--- config.mk ---
export PLATFORM = asap7
export DESIGN_NAME = spi_pwm_bank
export DESIGN_NICKNAME = d
export VERILOG_FILES = /design/src/rtl/efi_pkg.sv /design/src/rtl/pwm_cmp_ch.sv /design/src/rtl/spi_pwm_bank.sv
export SDC_FILE = /design/constraint.sdc
export NUM_CORES = 1
export LEC_CHECK = 0
export ABC_AREA = 1
export BUFFER_PORTS_ARGS = -buffer_cell BUFx2_ASAP7_75t_R
export CAP_MARGIN = 20
export CORE_MARGIN = 1
export CORE_UTILIZATION = 46
export CORNER = BC
export DETAILED_ROUTE_END_ITERATION = 12
export RECOVER_POWER = 100
export SYNTH_ARGS = -nofsm -noshare
export SYNTH_HDL_FRONTEND = slang
export SYNTH_SLANG_ARGS = --single-unit
--- constraint.sdc ---
# times in ps, capacitances in fF
create_clock -name clk -period 370 [get_ports clk]
set_input_delay 0 -clock clk [delete_from_list [all_inputs] [get_ports clk]]
set_output_delay 0 -clock clk [all_outputs]
set_load 0.5 [all_outputs]
--- src/rtl/efi_pkg.sv ---
// Shared register-map constants for the SPI-attached peripheral blocks.
package efi_pkg;

  localparam int SPI_ADDR_W = 7;
  localparam int SPI_DATA_W = 16;

  localparam logic [SPI_ADDR_W-1:0] PWM_BASE = 7'd8;

  // Offsets inside the PWM window; duty registers follow OFF_DUTY0 contiguously
  localparam int OFF_PERIOD = 0;
  localparam int OFF_CTRL   = 1;
  localparam int OFF_DUTY0  = 2;

  localparam int CTRL_RUN = 0;
  localparam int CTRL_IMM = 1;

endpackage

--- src/rtl/pwm_cmp_ch.sv ---
// One PWM channel: duty shadow/active pair, compare against the shared counter, output flop.
module pwm_cmp_ch #(
  parameter int DATA_W = 16
) (
  input  logic              clk,
  input  logic              reset_n,
  input  logic              duty_wr,
  input  logic [DATA_W-1:0] data_in,
  input  logic              commit,
  input  logic              enable,
  input  logic [DATA_W-1:0] cnt,
  output logic [DATA_W-1:0] duty_sh,
  output logic              pwm_out
);

  logic [DATA_W-1:0] duty_act;

  always_ff @(posedge clk) begin
    if (!reset_n) begin
      duty_sh  <= '0;
      duty_act <= '0;
      pwm_out  <= 1'b0;
    end else begin
      if (duty_wr) duty_sh <= data_in;
      // commit copies the shadow as it stood before any same-edge write
      if (commit) duty_act <= duty_sh;
      pwm_out <= enable && (cnt < duty_act);
    end
  end

endmodule

--- src/rtl/spi_pwm_bank.sv ---
// Register-mapped PWM bank: shared period counter, NUM_CH duty channels, atomic shadow commit.
module spi_pwm_bank
  import efi_pkg::*;
#(
  parameter int                NUM_CH    = 6,
  parameter int                ADDR_W    = SPI_ADDR_W,
  parameter logic [ADDR_W-1:0] ADDR_BASE = ADDR_W'(PWM_BASE),
  parameter int                DATA_W    = SPI_DATA_W
) (
  input  logic              clk,
  input  logic              reset_n,
  input  logic              wr_en,
  input  logic [ADDR_W-1:0] addr,
  input  logic [DATA_W-1:0] data_in,
  input  logic [ADDR_W-1:0] rd_addr,
  output logic [DATA_W-1:0] rd_data,
  output logic [NUM_CH-1:0] pwm_out,
  output logic              wrap
);

  logic [ADDR_W-1:0] wr_off;
  logic [ADDR_W-1:0] rd_off;
  logic [DATA_W-1:0] period_sh;
  logic [DATA_W-1:0] period_act;
  logic [DATA_W-1:0] cnt;
  logic [DATA_W-1:0] rd_next;
  logic [DATA_W-1:0] duty_sh [NUM_CH];
  logic [NUM_CH-1:0] duty_wr;
  logic              run;
  logic              imm;
  logic              pending;
  logic              running;
  logic              wrap_evt;
  logic              commit;
  logic              period_wr;
  logic              ctrl_wr;

  assign wr_off    = addr - ADDR_BASE;
  assign rd_off    = rd_addr - ADDR_BASE;
  assign period_wr = wr_en && (wr_off == ADDR_W'(OFF_PERIOD));
  assign ctrl_wr   = wr_en && (wr_off == ADDR_W'(OFF_CTRL));

  // >= rather than == so a period shrunk below the live count wraps at once
  assign running  = run && (period_act != '0);
  assign wrap_evt = running && (cnt >= period_act - DATA_W'(1));
  assign commit   = pending && (wrap_evt || !run || (period_act == '0) || imm);

  always_ff @(posedge clk) begin
    if (!reset_n) begin
      period_sh  <= '0;
      period_act <= '0;
      run        <= 1'b0;
      imm        <= 1'b0;
      pending    <= 1'b0;
      cnt        <= '0;
      wrap       <= 1'b0;
      rd_data    <= '0;
    end else begin
      if (period_wr) period_sh <= data_in;
      if (ctrl_wr) begin
        run <= data_in[CTRL_RUN];
        imm <= data_in[CTRL_IMM];
      end
      if (commit) period_act <= period_sh;
      if (period_wr || (|duty_wr)) pending <= 1'b1;
      else if (commit)             pending <= 1'b0;
      if (!running || wrap_evt) cnt <= '0;
      else                      cnt <= cnt + DATA_W'(1);
      wrap    <= wrap_evt;
      rd_data <= rd_next;
    end
  end

  always_comb begin
    rd_next = '0;
    if (rd_off == ADDR_W'(OFF_PERIOD)) begin
      rd_next = period_sh;
    end else if (rd_off == ADDR_W'(OFF_CTRL)) begin
      rd_next[CTRL_RUN] = run;
      rd_next[CTRL_IMM] = imm;
    end else if (rd_off == ADDR_W'(OFF_DUTY0 + NUM_CH)) begin
      rd_next = cnt;
    end
    for (int i = 0; i < NUM_CH; i++) begin
      if (rd_off == ADDR_W'(OFF_DUTY0 + i)) rd_next = duty_sh[i];
    end
  end

  for (genvar i = 0; i < NUM_CH; i++) begin : g_ch
    assign duty_wr[i] = wr_en && (wr_off == ADDR_W'(OFF_DUTY0 + i));

    pwm_cmp_ch #(.DATA_W(DATA_W)) u_ch (
      .clk     (clk),
      .reset_n (reset_n),
      .duty_wr (duty_wr[i]),
      .data_in (data_in),
      .commit  (commit),
      .enable  (running),
      .cnt     (cnt),
      .duty_sh (duty_sh[i]),
      .pwm_out (pwm_out[i])
    );
  end

endmodule

==> Word-level counts from Yosys, hierarchy flattened <==
Cells that the tools add are included.
{ "word_totals": {"regBits": 266, "in_bits": 33, "out_inout_bits": 23, "word_cells": 96} }
{ "op_classes": {"add_sub_neg": 4, "magnitude_cmp": 7, "n_eq_ne": 15, "muxes": 12, "n_bitwise": 1, "reduce_logical": 31} }
{ "ops": {"columns": ["cell", "count"], "rows": [
  ["two-way mux 16 bit", 8],
  ["less-than comparator 16 bit", 6],
  ["equality test 7 x 3 -> 1 bit, second input constant", 8],
  ["equality test 7 x 2 -> 1 bit, second input constant", 4],
  ["logical AND 1 bit", 17],
  ["adder 16 x 1 -> 16 bit, second input constant", 1],
  ["greater-or-equal comparator 16 bit", 1],
  ["zero test 16 bit", 1],
  ["nonzero test 16 bit", 1],
  ["subtractor 16 x 1 -> 16 bit, second input constant", 1],
  ["equality test 7 x 1 -> 1 bit, second input constant", 2],
  ["zero test 7 bit", 2],
  ["two-way mux 14 bit", 1],
  ["subtractor 7 x 4 -> 7 bit, second input constant", 2],
  ["equality test 7 x 4 -> 1 bit, second input constant", 1],
  ["OR reduction 6 bit", 1],
  ["logical OR 1 bit", 5],
  ["zero test 1 bit", 2],
  ["two-way mux 1 bit", 2],
  ["two-way mux 2 bit", 1],
  ["nonzero test 2 bit", 1],
  ["OR reduction 2 bit", 1],
  ["NOT 1 bit", 1]
]} }

==> Logic depth before layout (Yosys ltp) <==
Gate-level depths: netlist (run 1).
{ "depth": {"ltp_word": 11, "depth_mapped": 17, "depth_no_buf": 15} }

==> Modules after synthesis <==
From an unflattened synthesis (run 1), not the netlist that was laid out.
{ "hier_totals": {"cells_unflattened": 1804, "area_unflattened_um2": 221.587} }
{ "modules_own_cells": {"columns": ["mod", "instances", "cells_per_inst", "area_per_inst_um2", "seq_area_each_um2"], "rows": [
  ["pwm_cmp_ch", 6, 204, 25.340, 9.623],
  ["spi_pwm_bank", 1, 580, 69.547, 19.829]
]} }

==> Worst setup path before layout (run 1) <==
OpenSTA, ideal clock, no wires.
{ "synth_timing": {"path_kind": "reg2reg", "startpoint": "register period_act[7]", "endpoint": "register g_ch[2].u_ch.duty_act[0]", "setup_time_ps": 11.6, "arrival_time_ps": 309.6, "required_ps": 358.4, "setup_slack_ps": 48.7, "stages_incl_launch_ff": 16, "n_path_buf": 2, "period_less_slack_ps": 321.3, "path_cell_list": "DFFHQNx1 NAND2x1 NOR2x1 NAND2x2 NOR3x2 XOR2x2 XOR2x2 INVx1 NOR2x1 AOI21x1 NAND2x1 NOR3x1 BUFx6f BUFx3 OAI21x1 AOI21x1"} }
{ "synth_via": {"elab_chain_cells": 7, "word_cells_on_any_way": 10, "classes_between": "add/sub (1); order compare (1); reduce/logical (8)"} }
{ "synth_rtl": {"columns": ["element", "line_no", "rtl"], "rows": [
  ["from (decl)", "spi_pwm_bank.sv:24", "logic [DATA_W-1:0] period_act;"],
  ["from (signal assigned)", "spi_pwm_bank.sv:64", "if (commit) period_act <= period_sh;"],
  ["subtractor 16 x 1 -> 16 bit / nonzero test 16 bit (equally long branches)", "spi_pwm_bank.sv:45, spi_pwm_bank.sv:44", null],
  ["greater-or-equal comparator 16 bit / logical AND 1 bit (equally long branches)", "spi_pwm_bank.sv:45, spi_pwm_bank.sv:44", null],
  ["logical AND 1 bit", "spi_pwm_bank.sv:45", "assign wrap_evt = running && (cnt >= period_act - DATA_W'(1));"],
  ["logical OR 1 bit", "spi_pwm_bank.sv:46", "assign commit = pending && (wrap_evt || !run || (period_act == '0) || imm);"],
  ["logical OR 1 bit * (2 in series)", "spi_pwm_bank.sv:46", null],
  ["logical AND 1 bit *", "spi_pwm_bank.sv:46", null],
  ["to (signal assigned)", "pwm_cmp_ch.sv:26", "if (commit) duty_act <= duty_sh;"],
  ["to (decl)", "pwm_cmp_ch.sv:16", "logic [DATA_W-1:0] duty_act;"]
]} }
Mark *: on every way between the ends. The rest lies on a longest branch, timed or not.
A chain may end at the register's enable or synchronous reset.

==> Final worst setup path (run 1) <==
{ "layout_timing": {"startpoint": "register period_act[0]", "endpoint": "register g_ch[1].u_ch.duty_act[0]"} }
{ "layout_via": {"elab_chain_cells": 7, "word_cells_on_any_way": 10, "classes_between": "add/sub (1); order compare (1); reduce/logical (8)"} }
{ "layout_rtl": {"columns": ["element", "line_no"], "rows": [
  ["subtractor 16 x 1 -> 16 bit / nonzero test 16 bit (equally long branches)", "spi_pwm_bank.sv:45, spi_pwm_bank.sv:44"],
  ["greater-or-equal comparator 16 bit / logical AND 1 bit (equally long branches)", "spi_pwm_bank.sv:45, spi_pwm_bank.sv:44"],
  ["logical AND 1 bit", "spi_pwm_bank.sv:45"],
  ["logical OR 1 bit", "spi_pwm_bank.sv:46"],
  ["logical OR 1 bit * (2 in series)", "spi_pwm_bank.sv:46"],
  ["logical AND 1 bit *", "spi_pwm_bank.sv:46"],
  ["to (signal assigned)", "pwm_cmp_ch.sv:26"],
  ["to (decl)", "pwm_cmp_ch.sv:16"]
]} }
Marked as above.

==> impl_metrics.csv, run 1 <==
group,metric,value,unit
synth,syn-cell-area,232.9,sq um
setup_path,start_kind,"flip-flop",
synth,ys_seq_area_share,33.30,%
die,core_area,503.4,sq um
layout,drive_gt1_share,22.63,%
layout,register_area,77.59,sq um
detailed_routing,wire_per_inst,2.505,um
layout,syn_to_final_growth,7.694,%
sta,maxSlewHeadroom,28.67,%
setup_path,required,421,ps
cts,cts_resized,0,
global_route,grt_first_pass_wirelength,8.049,mm
detailed_routing,num_vias,16150,
job,maxCapViolCount,0,
sta,setup_ws,10.22,ps
placed_design,dp_slack,23.34,ps
power,max-vdd-ir-drop,5.553,mV
sta,layout_min_cycle_time,359.8,ps
detailed_routing,drt_first_pass_iters,4,
synth,ys_async_sr_fraction,0,%
min_path,hp-class,"in2reg",
min_path,hold_end,"rd_data[1]$_SDFF_PN0_",
synth,syn_nets,1898,
sta,setup_tns,0,ps
setup_path,cp_max_fo,35,
placed_design,dp_hpwl,3.956,mm
sta,setup_viol,0,
detailed_routing,m2Wirelength,2.458,mm
synth,synthDistinctLibCells,37,
cts,cts_tree,"done",
sta,hold_viol,0,
setup_path,cp_cell_sequence,"NAND2x2 -> NOR2x2 -> NAND2x2 -> NOR3x2 -> XOR2x2 -> XOR2x2 -> NAND3x1 -> NOR2x1 -> NOR2x1 -> NAND3x2 -> BUFx6f -> NAND3x1 -> AOI21x1",
synth,yosys_warnings,1,
die,die_y,24.50,um
cts,root_buffer,"BUFx8",
layout,n_antenna_cell,0,
detailed_routing,postRouteAntennaNets,0,
setup_path,crit_family,"simple AND/OR/NAND/NOR gates",
layout,layout.nets,1985,
cts,clk_pin_slew,16,ps
setup_path,r2r_cells,13,
power,p_leak,164.1,nW
power,p_per_area,8254,mW/mm^2
placed_design,place_congestion,0.5828,
detailed_routing,m3_wirelength,2.461,mm
sta,fmax,2779,MHz
synth,syn_avg_cell_area,0.1249,sq um
setup_path,criticalPathCategory,"reg2reg",
sta,fin_crit_sh,97.24,%
sta,rsz0062_at_grt,"no",
layout,layout_commonest_cell,"INVx1",
synth,synth_cells,1865,
die,die_w,24.50,um
synth,synth_ff_type,"DFFHQNx1",
setup_path,arrival,411,ps
layout,multi_input_area,131.3,sq um
global_route,grt_pass1_vias,14040,
synth,ys_ff_latch,266,
cts,h-tree-depth,1,
detailed_routing,routed.top_layer,"M5",
die,start_util,46.26,%
detailed_routing,drc,0,
min_path,hold_start,"rd_addr[1]",
sta,finalMaxSlewViolations,0,
layout,final_core_util,49.82,%
setup_path,slowest_delay,51,ps
cts,clk_latency,67,ps
cts,post-cts-setup-buffers,0,
setup_path,r2r-end,"g_ch[1].u_ch.duty_act[0]$_SDFFE_PN0P_",
die,die-area,600.3,sq um
layout,fillers,2596,
cts,clk_path_buf_depth,3,
setup_path,slowest_stage,"DFFHQNx1",
setup_path,crit_buf_inv,1,
global_route,grt_remaining_overflow,0,
die,num_rows,83,
detailed_routing,wl_m4,354,um
run_status,status,"complete, no violations",
detailed_routing,drt-total-wl,5.330,mm
sta,skew,8.010,ps
setup_path,r2r_start,"period_act[0]$_SDFFE_PN0P_",
global_route,grt_usage,10.70,%
sta,tightest_slew,228.2,ps
setup_path,endpoint_kind,"flip-flop",
setup_path,reg2reg_slack,10,ps
global_route,grt_max_degree,66,
power,finalPower,2.070,mW
placed_design,io_buffers,55,
detailed_routing,routed_via_density,7.588,
cts,cts.sinks,266,
cts,cts_made_buffers,16,
die,pin_count,56,
min_path,min_path_cells,6,
detailed_routing,drt_iter0_markers,334,
layout,final_cell_mix,"INVx1, DFFHQNx1, NAND2x1, BUFx2, AOI21x1",
[worst max-delay path by stage]
| stage | slack [ps] | start | endpoint | cells after the start |
|---|---|---|---|---|
| 2_1_floorplan | 49 | period_act[7]$_SDFFE_PN0P_ | g_ch[2].u_ch.duty_act[0]$_SDFFE_PN0P_ | 15 |
| 3_3_place_gp | 27 | period_act[0]$_SDFFE_PN0P_ | g_ch[1].u_ch.duty_act[12]$_SDFFE_PN0P_ | 14 |
| 3_5_place_dp | 23 | period_act[0]$_SDFFE_PN0P_ | g_ch[4].u_ch.duty_act[13]$_SDFFE_PN0P_ | 14 |
| 4_1_cts | 18 | period_act[0]$_SDFFE_PN0P_ | pending$_SDFFE_PN0P_ | 15 |
| 5_1_grt | 2 | period_act[0]$_SDFFE_PN0P_ | g_ch[4].u_ch.duty_act[4]$_SDFFE_PN0P_ | 13 |
| 6_report | 10 | period_act[0]$_SDFFE_PN0P_ | g_ch[1].u_ch.duty_act[0]$_SDFFE_PN0P_ | 13 |
[power by group]
part,switching [mW],internal (mW)
sequential,0.00189,1.09
combinational,0.0530,0.0291
clock,0.424,0.476
total,0.479,1.59
[synthesized netlist by cell type (all sizes together), types with 18 or more instances]
| master | count | area (sq um) |
|---|---|---|
| AOI21 | 166 | 19.36 |
| OAI21 | 144 | 16.80 |
| AND3 | 21 | 1.837 |
| OA21 | 18 | 1.837 |
| NAND3 | 125 | 20.05 |
| NAND2 | 259 | 22.83 |
| AND2 | 18 | 1.575 |
| OA211 | 118 | 13.76 |
| NOR2 | 100 | 8.865 |
| DFFHQN | 266 | 77.57 |
| BUF | 138 | 10.69 |
| INV | 312 | 13.65 |
[tightest hold or removal path: stages]
cell and delay (ps):
BUFx2 10, BUFx2 15, NOR2x1 18, AO32x1 23, AOI221x1 9, AOI21x1 8
[what timing repair did]
action,CTS,global route
setup endpoints to repair,0,0
endpoints found under the hold margin,129,0
hold buffers,104,0
[layer usage]
metal  global-route usage (%)  vias up
M7                          0        -
M6                          0        0
M5                      1.077        0
M4                      1.339       50
M3                      20.26      713
M2                      29.41     9046
M1                          -     6339
[stage by stage]
| stage | cells | instance area [sq um] | hold slack, ps |
|---|---|---|---|
| 2_1_floorplan | 1865 | 232.9 | 11.08 |
| 3_3_place_gp | 1996 | 236.7 | 29.60 |
| 3_5_place_dp | 1996 | 236.7 | 29.66 |
| 4_1_cts | 2128 | 251.4 | 3.044 |
| 5_1_grt | 2128 | 250.8 | 4.161 |
| 6_report | 2128 | 250.8 | 7.750 |
[state kept, by name, summed over array words and instances, names as in the netlist]
register / flops
g_ch.u_ch.duty_act: 96
g_ch.u_ch.duty_sh: 96
cnt: 16
period_act: 16
period_sh: 16
rd_data: 16
g_ch.u_ch.pwm_out: 6
imm: 1
pending: 1
run: 1
wrap: 1
[layout make-up]
cell class                      count  area share, %
Sequential cell                   266          30.94
Clock inverter                      7         0.4592
Clock buffer                       21          2.407
Multi-Input combinational cell   1149          52.33
Timing Repair Buffer              207          6.470
Tap cell                          166          1.930
Inverter                          312          5.464
[cell families after synthesis]
family	count (synthesis)	share of synthesized area, %
flip-flops	266	33.30
XOR/XNOR	26	1.797
adder cells (fa/ha/maj)	16	0.9015
AND/OR/NAND/NOR	579	26.62
buffers and inverters	450	10.45
AO/OA/AOI/OAI	528	26.93
No activity file was read; power rests on OpenSTA's default activity.
==> inputs of run 2 (changes only) <==
--- a/config.mk
+++ b/config.mk
@@ -9,7 +9,7 @@
 export BUFFER_PORTS_ARGS = -buffer_cell BUFx2_ASAP7_75t_R
 export CAP_MARGIN = 20
 export CORE_MARGIN = 1
-export CORE_UTILIZATION = 46
+export CORE_UTILIZATION = 35
 export CORNER = BC
 export DETAILED_ROUTE_END_ITERATION = 12
 export RECOVER_POWER = 100
==> run 2 against run 1 <==
Compared with the run above:
- combinational power rose by 1%
- sequential cell count did not move
- register-to-register slack barely moved
- global-route usage fell by 2.4 points
- clock power rose by 6.4%
- final area rose by 1.8%
- sequential share of layout area fell by 0.54 points
- critical endpoint is now g_ch[4].u_ch.duty_act[1]$_SDFFE_PN0P_
==> impl_metrics.csv, run 2 (synthesis results as in run 1) <==
group,metric,value,unit
run_status,status,"complete, no violations",
sta,setup_tns,0,ps
sta,tightest_slew,261.4,ps
min_path,hp-class,"in2reg",
setup_path,start_kind,"flip-flop",
setup_path,slowest_stage,"DFFHQNx1",
cts,cts_resized,0,
cts,clk_pin_slew,19,ps
sta,layout_min_cycle_time,358.6,ps
global_route,grt_remaining_overflow,0,
detailed_routing,num_vias,16440,
sta,fin_crit_sh,96.92,%
die,num_rows,95,
detailed_routing,postRouteAntennaNets,0,
detailed_routing,drt_first_pass_iters,4,
layout,top_regs,"g_ch.u_ch.duty_act x96, g_ch.u_ch.duty_sh x96",
power,p_per_area,8343,mW/mm^2
detailed_routing,wire_per_inst,2.439,um
placed_design,dp_hpwl,4.060,mm
layout,final_cell_mix,"INVx1, DFFHQNx1, NAND2x1, BUFx2, AOI21x1",
detailed_routing,drt_iter0_markers,222,
setup_path,crit_buf_inv,1,
layout,layout_commonest_cell,"INVx1",
layout,stdcell_count,2215,
die,start_util,35.25,%
layout,drive_gt1_share,23.22,%
setup_path,criticalPathCategory,"reg2reg",
global_route,grt_pass1_vias,14360,
die,die-area,772.6,sq um
global_route,grt_first_pass_wirelength,8.117,mm
power,finalPower,2.129,mW
placed_design,io_buffers,55,
placed_design,place_congestion,0.5748,
cts,cts_tree,"done",
setup_path,crit_family,"simple AND/OR/NAND/NOR gates",
sta,fmax,2789,MHz
job,maxCapViolCount,0,
setup_path,crit_top_cell,"NOR2x1",
die,pin_count,56,
sta,setup_viol,0,
cts,h-tree-depth,1,
cts,cts.sinks,266,
setup_path,cp_max_fo,49,
die,core_area,660.7,sq um
cts,clk_latency,67,ps
placed_design,dp.cells,2077,
setup_path,arrival,409,ps
die,die_y,27.80,um
power,p_leak,168.3,nW
setup_path,slowest_delay,50,ps
sta,hold_viol,0,
detailed_routing,drc,0,
sta,skew,7.492,ps
sta,finalMaxSlewViolations,0,
layout,n_antenna_cell,0,
global_route,grt_max_degree,102,
setup_path,cp_cell_sequence,"NAND2x2 -> NOR2x2 -> NAND2x1 -> XOR2x2 -> XOR2x1 -> NOR2x1 -> NAND3x1 -> NOR2x1 -> NAND2x1 -> NOR2x1 -> NOR3x2 -> BUFx24 -> OAI21x1 -> AOI21x1",
die,die_w,27.80,um
power,max-vdd-ir-drop,4.404,mV
cts,clk_path_buf_depth,3,
cts,cts_made_buffers,16,
sta,rsz0062_at_grt,"no",
sta,maxSlewHeadroom,18.32,%
detailed_routing,drt-total-wl,5.403,mm
setup_path,required,421,ps
layout,layout.nets,2000,
detailed_routing,routed_via_density,7.423,
cts,root_buffer,"BUFx8",
setup_path,endpoint_kind,"flip-flop",
global_route,grt_usage,8.309,%
layout,syn_to_final_growth,9.590,%
==> run 2: changes by cell type in the layout (fill, tap and decap cells not counted) <==
cell | previous run | this run
INVx5 | 2 | 1
INVx3 | 3 | 2
BUFx2 | 173 | 180
CKINVDCx5p33 | 2 | 0
INVx6 | 2 | 0
BUFx12 | 2 | 5
BUFx4f | 3 | 0
BUFx3 | 22 | 29
BUFx24 | 1 | 4
BUFx6f | 10 | 14
==> run 2: path summary, 6_finish.rpt <==
kind                                                             from                               endpoint  slack [ps]  depth (start not counted)
worst max register to register             period_act[0]$_SDFFE_PN0P_  g_ch[4].u_ch.duty_act[1]$_SDFFE_PN0P_          11                         14
worst min register to register  g_ch[0].u_ch.duty_act[0]$_SDFFE_PN0P_  g_ch[0].u_ch.duty_act[0]$_SDFFE_PN0P_          45                          3
worst max-delay path                       period_act[0]$_SDFFE_PN0P_  g_ch[4].u_ch.duty_act[1]$_SDFFE_PN0P_          11                         14
worst min-delay path                                       data_in[5]   g_ch[3].u_ch.duty_sh[5]$_SDFFE_PN0P_           5                          6
==> run 2: stage by stage <==
stage	util (%)	area, sq um	hold WS [ps]	worst slack (ps)
4_1_cts	38.67	255.5	0.6348	24.42
2_1_floorplan	-	232.9	11.08	48.75
3_3_place_gp	36.34	240.1	29.87	32.67
3_5_place_dp	36.34	240.1	29.88	27.96
5_1_grt	38.63	255.2	3.380	4.514
6_report	38.63	255.2	4.788	11.39
==> run 2: where the power goes <==
part	leakage [nW]	internal, mW	switching, mW
combinational	117	0.0299	0.0531
sequential	44.0	1.09	0.00163
clock	7.29	0.556	0.403
==> run 2: area by class of cell <==
class / count / area [sq um]
clock buffers: 27 / 7.275
clock inverters: 1 / 0.1021
repair buffers: 222 / 18.36
flip-flops and latches: 266 / 77.59
well taps: 238 / 6.940
fillers: 3247 / 405.5
multi-input cells: 1149 / 131.3
inverters: 312 / 13.71
==> run 2: per-layer routing <==
layer	track usage [%]	routed length [um]	vias to the layer above
M1	-	-	6369
M2	21.89	2410	9260
M3	16.34	2568	763
M4	1.158	362	50
M5	0.8954	62	0
M6	0	0	0
M7	0	0	-
==> run 2: repair_timing <==
item | 4_1_cts | 5_1_grt
setup buffers | 0 | 0
endpoints found under the hold margin | 147 | 0
hold buffers | 110 | 0
==> run 2: tightest hold or removal path, cell delays in order <==
cell and delay, ps:
BUFx2 10, BUFx2 12, BUFx2 12, BUFx2 12
BUFx2 17, OA211x2 23
